==> src/rtl/store_buffer.sv <==
// In-order store queue between MEM and DataMemory: accepts committed stores,
// drains them whenever the memory port is free, and forwards pending data to loads.
module store_buffer #(
  parameter int DEPTH = 4
) (
  input  logic        clock,
  input  logic        resetN,
  input  logic        storeValid,
  input  logic [31:0] storeAddress,
  input  logic [31:0] storeData,
  input  logic [31:0] storeProgramCounter,
  output logic        storeReady,
  input  logic        loadValid,
  input  logic [31:0] loadAddress,
  output logic        loadHit,
  output logic [31:0] loadData,
  input  logic        memPortBusy,
  output logic        memWriteEnabled,
  output logic [31:0] memAddress,
  output logic [31:0] memDataWrite,
  output logic [31:0] memProgramCounter,
  output logic        empty
);
  localparam int PW = $clog2(DEPTH);
  localparam logic [PW:0] FULL_CNT = (PW+1)'(DEPTH);

  typedef struct packed {
    logic [29:0] addr;
    logic [31:0] data;
    logic [31:0] pc;
  } entry_t;

  entry_t            ent [DEPTH];
  logic [PW-1:0]     head, tail;
  logic [PW:0]       count;
  logic              full, enq, drain;

  assign full       = (count == FULL_CNT);
  assign empty      = (count == '0);
  assign storeReady = !full;
  assign enq        = storeValid && storeReady;
  assign drain      = !empty && !memPortBusy;

  assign memWriteEnabled   = drain;
  assign memAddress        = {ent[head].addr, 2'b00};
  assign memDataWrite      = ent[head].data;
  assign memProgramCounter = ent[head].pc;

  always_ff @(posedge clock or negedge resetN) begin
    if (!resetN) begin
      head  <= '0;
      tail  <= '0;
      count <= '0;
      for (int i = 0; i < DEPTH; i++) ent[i] <= '0;
    end else begin
      if (enq) begin
        ent[tail] <= '{addr: storeAddress[31:2], data: storeData, pc: storeProgramCounter};
        tail      <= tail + 1'b1;
      end
      if (drain) head <= head + 1'b1;
      case ({enq, drain})
        2'b10:   count <= count + 1'b1;
        2'b01:   count <= count - 1'b1;
        default: count <= count;
      endcase
    end
  end

  // Per-slot age relative to head; a slot is live when its age is below count.
  logic [DEPTH-1:0][PW-1:0] slot_age;
  logic [DEPTH-1:0]         slot_match;

  for (genvar i = 0; i < DEPTH; i++) begin : g_slot
    assign slot_age[i]   = PW'(i) - head;
    assign slot_match[i] = ({1'b0, slot_age[i]} < count) &&
                           (ent[i].addr == loadAddress[31:2]);
  end

  logic          any_hit;
  logic [PW-1:0] best_age;
  logic [31:0]   best_data;

  always_comb begin
    any_hit   = 1'b0;
    best_age  = '0;
    best_data = '0;
    for (int i = 0; i < DEPTH; i++) begin
      if (slot_match[i] && (!any_hit || slot_age[i] > best_age)) begin
        any_hit   = 1'b1;
        best_age  = slot_age[i];
        best_data = ent[i].data;
      end
    end
  end

  assign loadHit  = loadValid && any_hit;
  assign loadData = loadHit ? best_data : '0;

endmodule

==> config.mk <==
export PLATFORM = asap7
export DESIGN_NAME = store_buffer
export DESIGN_NICKNAME = d
export VERILOG_FILES = /design/src/rtl/store_buffer.sv
export SDC_FILE = /design/constraint.sdc
export NUM_CORES = 1
export LEC_CHECK = 0
export BUFFER_PORTS_ARGS = -buffer_cell BUFx2_ASAP7_75t_R
export CORE_UTILIZATION = 60
export CORNER = TC
export CTS_CLUSTER_DIAMETER = 30
export DETAILED_ROUTE_END_ITERATION = 6
export PLACE_DENSITY = 0.83
export SLEW_MARGIN = 20
export SYNTH_ARGS = -nofsm -noshare
export SYNTH_HDL_FRONTEND = slang
export SYNTH_SLANG_ARGS = --single-unit
==> constraint.sdc <==
# times in ps, capacitances in fF
create_clock -name clock -period 640 [get_ports clock]
set_clock_uncertainty 20 [all_clocks]
set_input_delay 128 -clock clock [delete_from_list [all_inputs] [get_ports clock]]
set_output_delay 128 -clock clock [all_outputs]
set_load 0.5 [all_outputs]
Word level (Yosys, flattened, before mapping)
Cells that the tools add are included.
Widths: inputs -> output; s select.

operators by class
  bitwise operators = 2
  equal/unequal tests = 7
  mux-type cells = 19
  $add $sub $neg = 8
  reductions and logical operators = 22
  magnitude comparators = 10

operator list
  operator             count
  $bwmux 376           1
  $mux 94              3
  $bmux 94 s2          1
  $demux 94 s2         1
  $mux 32              5
  $eq 30x30->1         4
  $lt 2x3->1           4
  $logic_and 1x1->1    11
  $ge 3x3->1 const B   2
  $gt 2x2->1           3
  $logic_not 1->1      6
  $mux 2               3
  $not 2->3            2
  $pmux 3 s2           1
  $add 2x1->2 const B  2
  $mux 1               4
  $sub 1x2->2 const A  2
  $sub 2x2->2 const A  2
  $add 3x1->3 const B  1
  $eq 3x3->1 const B   1
  $logic_not 3->1      1
  $logic_or 1x1->1     3
  $lt 3x1->1 const B   1
  $sub 3x1->3 const B  1
  3 further kinds      3

word-level totals
  flip-flop bits (word level) = 383
  bits of input ports = 133

Longest topological paths before layout
Gate-level depths: netlist of run 1.

  depth after elaboration = 18
  gate-level depth with buffers = 12
  gate-level depth less buffers = 8

Least setup slack after synthesis of run 1
OpenSTA, ideal clock, no wires.

  kind = input to output
  start point = input port loadAddress[16]
  end point = output port loadData[10]
  stages on the path = 10
  data required time = 492.0 ps
  slack = 59.7 ps
  arrival = 432.3 ps
  cells stage by stage = BUFx4f XNOR2x1 OR4x1 OR4x1 OR3x2 AO21x1 NAND2x1 BUFx2 OA21x2 OAI22x1

on the way
  word-level cells in the longest chain between the ends = 17
  elaborated cells on any way between the ends = 33

RTL lines
  what                                           RTL line  RTL
  start: declaration                             14        input logic [31:0] loadAddress,
  $eq 30x30->1                                   76        (ent[i].addr == loadAddress[31:2]);
  $logic_and 1x1->1                              75        assign slot_match[i] = ({1'b0, slot_age[i]} < count) &&
  $mux 2 or $mux 1 (tied branches)               88        if (slot_match[i] && (!any_hit || slot_age[i] > best_age)) begin
  $gt 2x2->1 or $logic_not 1->1 (tied branches)  88
  $logic_or 1x1->1                               88
  $logic_and 1x1->1                              88
  $mux 2 or $mux 1 (tied branches)               88
  $gt 2x2->1 or $logic_not 1->1 (tied branches)  88
  $logic_or 1x1->1                               88
  $logic_and 1x1->1                              88
  $mux 2 or $mux 1 (tied branches)               88
  $gt 2x2->1 or $logic_not 1->1 (tied branches)  88
  $logic_or 1x1->1                               88
  $logic_and 1x1->1                              88
  $mux 1                                         88
  $logic_and 1x1->1                              96        assign loadHit = loadValid && any_hit;
  $mux 32 (*)                                    97        assign loadData = loadHit ? best_data : '0;
  end: declaration                               16        output logic [31:0] loadData,

Every way passes the cells marked *; elsewhere a longest branch is shown, timed or not.

Worst setup path in the final report of run 1
  start point = register ent[161] (netlist name)
  end point = output port loadData[10]

on the way
  word-level cells in the longest chain between the ends = 10
  elaborated cells on any way between the ends = 14

RTL lines
  what                                           RTL line  RTL
  start: declaration                             33        entry_t ent [DEPTH];
  start signal: indexed assignment               57        ent[tail] <= '{addr: storeAddress[31:2], data: storeData, pc: storeProgramCounter};
  $eq 30x30->1 (*)                               76
  $logic_and 1x1->1 (*)                          75
  $logic_and 1x1->1 (*)                          88
  $mux 2 or $mux 1 (tied branches)               88
  $gt 2x2->1 or $logic_not 1->1 (tied branches)  88
  $logic_or 1x1->1                               88
  $logic_and 1x1->1                              88
  $mux 1                                         88
  $logic_and 1x1->1                              96
  $mux 32 (*)                                    97

Marked as above.

==> results of run 1 <==
-- cells in the final DEF (no fill, tap or decap), types with 6 or more instances in the layout --
master       count
AND2x2           8
AND3x1           6
AND4x1           9
AO21x1         506
BUFx16f         20
BUFx2          235
BUFx3          135
BUFx6f          28
BUFx8           11
DFFASRHQNx1    383
INVx1          105
NAND2x1        104
NOR2x1         385
OA211x2         99
OA21x2          34
OA33x2          32
OAI21x1         96
OAI22x1         35
OR2x2           94
OR3x1            6
OR4x1           25
TIEHIx1        383
XNOR2x1         11
XNOR2x2         75
XOR2x2          37
-- layer usage --
| metal | wire length (um) | GRT usage (%) | up-vias |
|---|---|---|---|
| M6 | 0 | 0 | 0 |
| M7 | 0 | 0 | - |
| M1 | - | - | 8558 |
| M2 | 2410 | 33.0 | 13300 |
| M3 | 3910 | 30.0 | 2234 |
| M5 | 353 | 4.08 | 0 |
| M4 | 1190 | 3.89 | 273 |
-- worst min path at each step --
stage | start | to | slack [ps] | depth (start not counted)
2_1_floorplan | ent[208] | ent[208] | 53 | 2
3_3_place_gp | ent[197] | ent[197] | 55 | 2
3_5_place_dp | ent[213] | ent[213] | 55 | 2
4_1_cts | resetN | ent[40] | 25 | 1
5_1_grt | resetN | ent[228] | 19 | 1
6_report | resetN | ent[40] | 18 | 1
-- layout make-up --
cell class | count | area, um2
repair buffers | 403 | 35.0
multi-input cells | 1596 | 161
tie cells | 385 | 16.8
inverters | 108 | 4.81
well taps | 172 | 5.02
flip-flops and latches | 383 | 145
fillers | 2623 | 163
clock buffers | 34 | 8.46
clock inverters | 4 | 0.627
-- sequential cells by signal, summed over array words and instances, names as in the netlist --
register	cells
head	2
tail	2
count	3
ent	376
-- repair_timing --
action / CTS / global route
pin swaps: 21 / 10
gates resized for setup: 41 / 5
cloned: 3 / 0
endpoints found under the setup margin: 33 / 32
setup buffers: 56 / 4
endpoints found under the hold margin: 0 / 0
-- cell families after synthesis --
group                    share of synthesized area, %
AO/OA/AOI/OAI                                    25.3
AND/OR/NAND/NOR                                  17.9
flip-flops                                       44.6
buffers and inverters                            5.99
XOR/XNOR                                         6.10
adder cells (fa/ha/maj)                        0.0806
other                                          0.0269
-- power breakdown --
group          switching [mW]  total, mW  internal, mW
sequential              0.367       1.58          1.21
combinational            1.07       2.32          1.25
clock                   0.250      0.526         0.276
total                    1.69       4.43          2.74
-- metrics by stage --
| step | utilization [%] | setup TNS [ps] | setup WS [ps] |
|---|---|---|---|
| after floorplan | - | 0 | 59.7 |
| after global placement | 66.7 | -217 | -11.3 |
| after detailed placement | 66.7 | -260 | -11.4 |
| after CTS | 69.6 | -531 | -19.5 |
| after global routing | 69.8 | -897 | -31.8 |
| final | 69.8 | -582 | -22.3 |
-- worst max-delay path, delay by kind of cell (launching register included) --
| kind | cells | cell delay (ps) |
|---|---|---|
| compound gates | 2 | 38 |
| xor+xnor | 1 | 43 |
| buf+inv | 3 | 71 |
| flops | 1 | 65 |
| simple gates | 5 | 190 |
==> flow_summary.ini, run 1 <==
[run_status]
status = finished, violations left
violations = negative setup slack

[cts]
cts_buffer_depth = 3
cts_tree = built
cts_made_buffers = 22
root_buffer = BUFx8
clk_latency_ps = 93
cts_hold_buffers = 0
clock-sinks = 383
path_clk_slew_ps = 17
h-tree-depth = 1

[sta]
finalSetupViolCount = 32
finalHoldViolCount = 0
period_share_pct = 103
tightest_slew_ps = 278
finalCriticalPeriod_ps = 662
maxSlewHeadroom_pct = 13.1
slew_violations = 0
rsz0062_at_grt = yes
holdWs_ps = 18.5
finalWorstSetupSlack_ps = -22.3
max_clock_freq_mhz = 1510

[layout]
fin_area_um2 = 377
layout.nets = 3032
antenna_cells = 0
layout-drive-gt1-share_pct = 28.8
syn_to_final_growth_pct = 15.8
finalNonFillerCells = 3085

[worst_setup_path]
setup.worst_path.start = ent[161]
critical-path-max-stage-delay_ps = 65
crit_path_end = loadData[10]
rr_endpoint = ent[189]
timing_worst_setup_path_type = reg -> out
cp_slowest_cell = DFFASRHQNx1
path_cells = XNOR2x2, OR4x1, OR5x1, OR4x1, OR3x1, NAND2x1, BUFx3, OAI21x1, BUFx6f, OAI22x1, BUFx3
rrSetupSlack_ps = 197
path_max_fanout = 17
cp.required_ps = 492
crit_path_start_kind = flip-flop
cp-end-kind = primary output
critPathArrivalTime_ps = 514
worst-r2r-cell-count = 8
r2r_start = count[1]

[power_and_ir_drop]
leakage_nw = 258
power.density_mw_per_mm2 = 11700
power_mw = 4.43
ir_worst_vdd_uv = 5610

[flow_run]
max_cap_violations = 0

[global_routing]
grt_pass1_wl_um = 12100
grt_max_degree = 142
grt_pass1_vias = 22100
grt_usage_pct = 14.5
grt_remaining_overflow = 0

[min_path]
holdCritPathClass = in -> async

[yosys]
synth.cell_area_um2 = 326
netlist.area_leader.share_pct = 44.6
synth_area_leaders = DFFASRHQNx1 45%, AO21x1 14%, NOR2x1 10%, BUFx2 3.8%, XNOR2x2 3.7%
synth_common_cells = 507 x AO21x1, 386 x NOR2x1, 383 x DFFASRHQNx1
postSynth.asyncResetShare_pct = 100
ys.flop_type = DFFASRHQNx1
syn_inst = 2274
ys.warnings.count = 1
yosysSeqAreaShare_pct = 44.6
avgSynthCellArea_um2 = 0.143
synth_top_cell_by_area = DFFASRHQNx1
synth.distinct_cells = 42
synth_seq_cells = 383
yosysMostFrequentCell = AO21x1

[floorplan]
num_io_pins = 265
rows = 86
dieWidth_um = 25.3
die_h_um = 25.3
coreArea_um2 = 540
initial_core_util_pct = 60.3
fp.dieArea_um2 = 640

[route]
route.detailed.drc = 0
avgRoutedWirePerCell_um = 2.55
drtPass1Iterations = 5
drt_iter0_drc = 599
wl_um = 7870
via_per_inst = 7.89
ant_nets = 0
vias = 24300

[placed_design]
placed_cells = 2982
place_hpwl_um = 5150
placed_area_um2 = 361
port-buffer-count = 258
place_congestion = 0.630
(Power assumes the default switching activity.)
==> run 2: changes to the inputs <==
--- a/config.mk
+++ b/config.mk
@@ -6,6 +6,7 @@
 export NUM_CORES = 1
 export LEC_CHECK = 0
 export BUFFER_PORTS_ARGS = -buffer_cell BUFx2_ASAP7_75t_R
+export CORE_ASPECT_RATIO = 0.75
 export CORE_UTILIZATION = 60
 export CORNER = TC
 export CTS_CLUSTER_DIAMETER = 30
==> flow_summary.ini, run 2 (synthesis results as in run 1) <==
[run_status]
status = finished, violations left
violations = negative setup slack

[global_routing]
grt_remaining_overflow = 0
grt_pass1_vias = 21500
grt_pass1_wl_um = 11700
grt_max_degree = 185
grt_usage_pct = 14.1

[cts]
path_clk_slew_ps = 19
clock-sinks = 383
cts_made_buffers = 21
cts_tree = built
clk_latency_ps = 92
cts_buffer_depth = 3
h-tree-depth = 1
root_buffer = BUFx8

[power_and_ir_drop]
leakage_nw = 259
combPwrFrac_pct = 52.4
power.density_mw_per_mm2 = 11600
p_switching_mw = 1.67
intPower_mw = 2.71
clockPowerShare_pct = 11.4
p_seq_share_pct = 36.2
p_sw_share_pct = 38.2
ir_worst_vdd_uv = 6150

[floorplan]
rows = 74
fp.dieArea_um2 = 641
num_io_pins = 265
initial_core_util_pct = 60.8
die_h_um = 22.2
coreArea_um2 = 536
dieWidth_um = 28.9

[sta]
maxSlewHeadroom_pct = 19.3
finalWorstSetupSlack_ps = -28.9
slew_violations = 0
finalHoldViolCount = 0
rsz0062_at_grt = yes
finalCriticalPeriod_ps = 669
tightest_slew_ps = 258
finalSetupViolCount = 36
holdWs_ps = 33.8
max_clock_freq_mhz = 1500
period_share_pct = 105

[placed_design]
dp_slack_ps = -17.6
place_congestion = 0.655
place_hpwl_um = 5120
placed_area_um2 = 361
port-buffer-count = 258
placed_cells = 2999

[layout]
multi_input_area_um2 = 161
layout.nets = 3038
syn_to_final_growth_pct = 16.1
ff_latch_area_um2 = 145
fin_area_um2 = 378
finalNonFillerCells = 3104
layout-drive-gt1-share_pct = 28.8
final_cell_mix = 507 x AO21x1, 386 x NOR2x1, 383 x DFFASRHQNx1, 383 x TIEHIx1, 237 x BUFx2
finish.utilization_pct = 70.5
fillCellCount = 2561
largest_register = ent
antenna_cells = 0
largest_register_ffs = 376
final_common_cell = AO21x1
reg_top3 = ent x376, count x3

[route]
avgRoutedWirePerCell_um = 2.48
vias = 24100
drt_iter0_drc = 666
via_per_inst = 7.76
wl_um = 7690
route.detailed.drc = 0
drtPass1Iterations = 6
ant_nets = 0

[worst_setup_path]
crit_path_start_kind = flip-flop
path_cells = XNOR2x2, OR4x1, OR5x1, OR4x1, INVx2, NOR3x1, OR4x2, BUFx3, OAI22x1, BUFx2
cp_common_cell = OR4x1
critPathArrivalTime_ps = 521
cp.required_ps = 492
timing_worst_setup_path_type = reg -> out
path_max_fanout = 6
cp_slowest_cell = OR4x2
cp-end-kind = primary output
critical-path-max-stage-delay_ps = 66

[flow_run]
max_cap_violations = 0

[min_path]
holdCritPathClass = in -> async
## run 2: cell types whose count changed in the layout (fill, tap and decap cells not counted), sizes merged
cell	previous run	this run
INV	111	114
CKINVDC	1	3
## run 2: through the flow
step                TNS, ps  total power [mW]
finish                 -839              4.38
global route          -1101              4.53
CTS                    -778              4.31
detailed placement     -381              3.78
global placement       -325              3.74
floorplan                 0              3.34
## run 2: final cells by class
cell class,instances,share of cell area [%]
Clock buffer,27,1.90
Clock inverter,9,0.424
Inverter,108,1.27
Multi-Input combinational cell,1596,42.6
Sequential cell,383,38.4
Tap cell,186,1.43
Tie cell,385,4.45
Timing Repair Buffer,410,9.56
## run 2: critical path: cells and delay by family, from the launching register on
kind | cells | cell delay, ps
xor gates and xnor gates | 1 | 42
buffers and inverters | 3 | 76
DFF | 1 | 65
AOI/OAI and AO/OA | 1 | 15
and+or+nand+nor | 5 | 223
## run 2: worst paths after layout
kind | from | end | slack, ps | depth (start not counted)
worst min register to register | ent[201] | ent[201] | 56 | 2
worst min-delay path | resetN | ent[38] | 34 | 2
min in group clock | storeProgramCounter[0] | ent[94] | 36 | 2
worst max-delay path | ent[161] | loadData[26] | -29 | 10
worst max register to register | count[1] | ent[207] | 183 | 8
max in group asynchronous | resetN | ent[243] | 364 | 4
## run 2: power groups by stage
stage / clock (mW) / sequential, mW / combinational, mW
CTS: 0.503 / 1.59 / 2.22
floorplan: 0 / 1.56 / 1.78
global placement: 0 / 1.61 / 2.13
global route: 0.522 / 1.61 / 2.40
detailed placement: 0 / 1.62 / 2.16
finish: 0.500 / 1.58 / 2.30
## run 2: timing repair
action	in CTS	in global routing
setup buffers	31	31
gates cloned	3	0
hold buffers	0	0
gates resized for setup	19	13
pin swaps	10	13
setup endpoints to repair	53	32
## run 2: routing by layer
layer	GRT usage, %	wire [um]	vias up
M7	0	0	-
M6	0	0	0
M5	2.94	288	0
M4	4.11	1270	250
M3	28.7	3740	2222
M2	33.5	2390	13000
M1	-	-	8571
==> run 3: changes to the inputs <==
--- a/config.mk
+++ b/config.mk
@@ -5,9 +5,10 @@
 export SDC_FILE = /design/constraint.sdc
 export NUM_CORES = 1
 export LEC_CHECK = 0
+export ABC_AREA = 1
 export BUFFER_PORTS_ARGS = -buffer_cell BUFx2_ASAP7_75t_R
 export CORE_ASPECT_RATIO = 0.75
-export CORE_UTILIZATION = 60
+export CORE_UTILIZATION = 61
 export CORNER = TC
 export CTS_CLUSTER_DIAMETER = 30
 export DETAILED_ROUTE_END_ITERATION = 6
==> flow_summary.ini, run 3 <==
[run_status]
status = finished, violations left
violations = negative setup slack

[yosys]
yosysSeqAreaShare_pct = 41.1
synth_top_cell_by_area = DFFASRHQNx1
synth.cell_area_um2 = 353
avgSynthCellArea_um2 = 0.133
ys.warnings.count = 1
synth_common_cells = 756 x AO21x1, 553 x NOR2x1, 383 x DFFASRHQNx1
yosysMostFrequentCell = AO21x1
synth_seq_cells = 383
postSynth.asyncResetShare_pct = 100
ys.flop_type = DFFASRHQNx1
synth_area_leaders = DFFASRHQNx1 41%, AO21x1 19%, NOR2x1 14%, NAND2x1 5.5%, BUFx2 3.7%
netlist.area_leader.share_pct = 41.1
syn_inst = 2648
synth.distinct_cells = 37

[global_routing]
grt_pass1_wl_um = 13300
grt_max_degree = 192
grt_remaining_overflow = 0
grt_usage_pct = 15.0
grt_pass1_vias = 24000

[worst_setup_path]
crit_path_start_kind = flip-flop
timing_worst_setup_path_type = reg -> out
critPathArrivalTime_ps = 512
cp.required_ps = 492
cp-end-kind = primary output
path_max_fanout = 32

[sta]
rsz0062_at_grt = yes
max_clock_freq_mhz = 1520
slew_violations = 0
finalWorstSetupSlack_ps = -19.8
finalSetupViolCount = 32
period_share_pct = 103
finalSetupTns_ps = -342
tightest_slew_ps = 261
finalHoldViolCount = 0
maxSlewHeadroom_pct = 18.3
finalCriticalPeriod_ps = 660

[flow_run]
max_cap_violations = 0

[route]
via_per_inst = 7.61
vias = 26400
wl_um = 8720
ant_nets = 0
route.detailed.drc = 0
avgRoutedWirePerCell_um = 2.51
drt_iter0_drc = 731
drtPass1Iterations = 4

[layout]
layout-drive-gt1-share_pct = 19.6
antenna_cells = 0
final_cell_mix = 756 x AO21x1, 533 x NOR2x1, 383 x DFFASRHQNx1, 383 x TIEHIx1, 251 x BUFx2
largest_register = ent
fin_area_um2 = 412
final_common_cell = AO21x1
largest_register_ffs = 376
layout.nets = 3406
reg_top3 = ent x376, count x3
syn_to_final_growth_pct = 16.7

[power_and_ir_drop]
p_sw_share_pct = 40.3
leakage_nw = 289
p_seq_share_pct = 33.6
combPwrFrac_pct = 56.1
p_switching_mw = 1.88
clockPowerShare_pct = 10.3
power.density_mw_per_mm2 = 11300
ir_worst_vdd_uv = 8230
intPower_mw = 2.78

[cts]
clock-sinks = 383
cts_made_buffers = 21
path_clk_slew_ps = 20
clk_latency_ps = 92
root_buffer = BUFx8
h-tree-depth = 1
cts_buffer_depth = 3
cts_tree = built

[floorplan]
fp.dieArea_um2 = 680
coreArea_um2 = 570
dieWidth_um = 29.8
die_h_um = 22.8
rows = 76
initial_core_util_pct = 62.0
num_io_pins = 265

[placed_design]
place_hpwl_um = 5590
placed_area_um2 = 385
place_congestion = 0.669
port-buffer-count = 258

[min_path]
holdCritPathClass = in -> async
run 3: cell count changes in the layout (fill, tap and decap cells not counted), moves of 32 or more:
cell / change
XNOR2x2: -38
INVx1: +33
OA33x2: -32
XOR2x2: +33
NOR2x1: +147
OA211x2: -98
OR2x2: -90
NAND2x1: +113
NOR2x2: +33
AOI21x1: +76
OAI21x1: -54
AO21x1: +249
run 3: kinds of logic (layout without fill, tap and decap cells):
logic type	after synthesis	count (layout)	synth area share [%]
DFF	383	383	41.1
AOI/OAI and AO/OA	907	907	23.9
buffers and inverters	345	596	6.05
xor gates and xnor gates	109	109	4.96
and+or+nand+nor	902	902	24.0
other	2	385	0.0248
run 3: final cells by class:
type,count,area [um2]
clock buffer,28,7.17
sequential,383,145
fill,2811,157
tap,191,5.57
timing repair buffer,419,40.8
inverter,145,6.50
clock inverter,4,0.685
multi-input combinational,1918,190
tie,385,16.8
run 3: metal layers:
layer	wire length, um	track usage (%)	up-vias
M2	2760	36.4	14300
M4	1410	3.78	267
M7	0	0	-
M3	4240	30.5	2323
M5	305	3.08	4
M1	-	-	9500
M6	4	0	0
run 3: critical path, stage by stage (launching register included):
cell and delay, ps:
DFFASRHQNx1 80, NAND2x2 33, OAI21x1 19, NOR2x1 17
NAND3x1 17, INVx1 22, NAND3x2 20, NOR2x2 24
BUFx12f 30, NOR3x2 38, AOI21x1 22, AOI21x1 13
NOR2x1 18, BUFx3 19
run 3: final timing paths:
path	from	endpoint	slack [ps]	depth (start not counted)
setup / recovery	ent[362]	loadData[0]	-20	13
hold / removal	resetN	ent[270]	9	1
setup reg to reg	count[1]	ent[346]	158	10
hold reg to reg	ent[13]	ent[13]	56	2
max in group asynchronous	resetN	ent[308]	333	3
min in group clock	storeAddress[20]	ent[270]	33	2
run 3: stage by stage:
| stage | power, mW | hold WS (ps) | util (%) | worst slack [ps] | std cells |
|---|---|---|---|---|---|
| after floorplan | 3.53 | 52.4 | - | 51.2 | 3031 |
| after global placement | 3.96 | 55.5 | 67.5 | 2.06 | 3320 |
| after detailed placement | 4.00 | 55.5 | 67.5 | -1.88 | 3320 |
| after CTS | 4.59 | 20.5 | 71.2 | -1.89 | 3445 |
| after global routing | 4.81 | 7.49 | 72.4 | -38.5 | 3473 |
| final | 4.67 | 9.22 | 72.4 | -19.8 | 3473 |
run 3: power groups by stage:
stage	registers [mW]	logic, mW	clock network [mW]
floorplan	1.54	1.98	0
finish	1.57	2.62	0.483
global placement	1.60	2.36	0
CTS	1.56	2.55	0.484
detailed placement	1.61	2.39	0
global route	1.59	2.72	0.504
run 3: timing repair:
item	CTS	global route
hold buffers	0	0
resized for setup	91	17
setup endpoints to repair	33	33
pin swaps	59	15
setup buffers	84	18
gates cloned	9	1
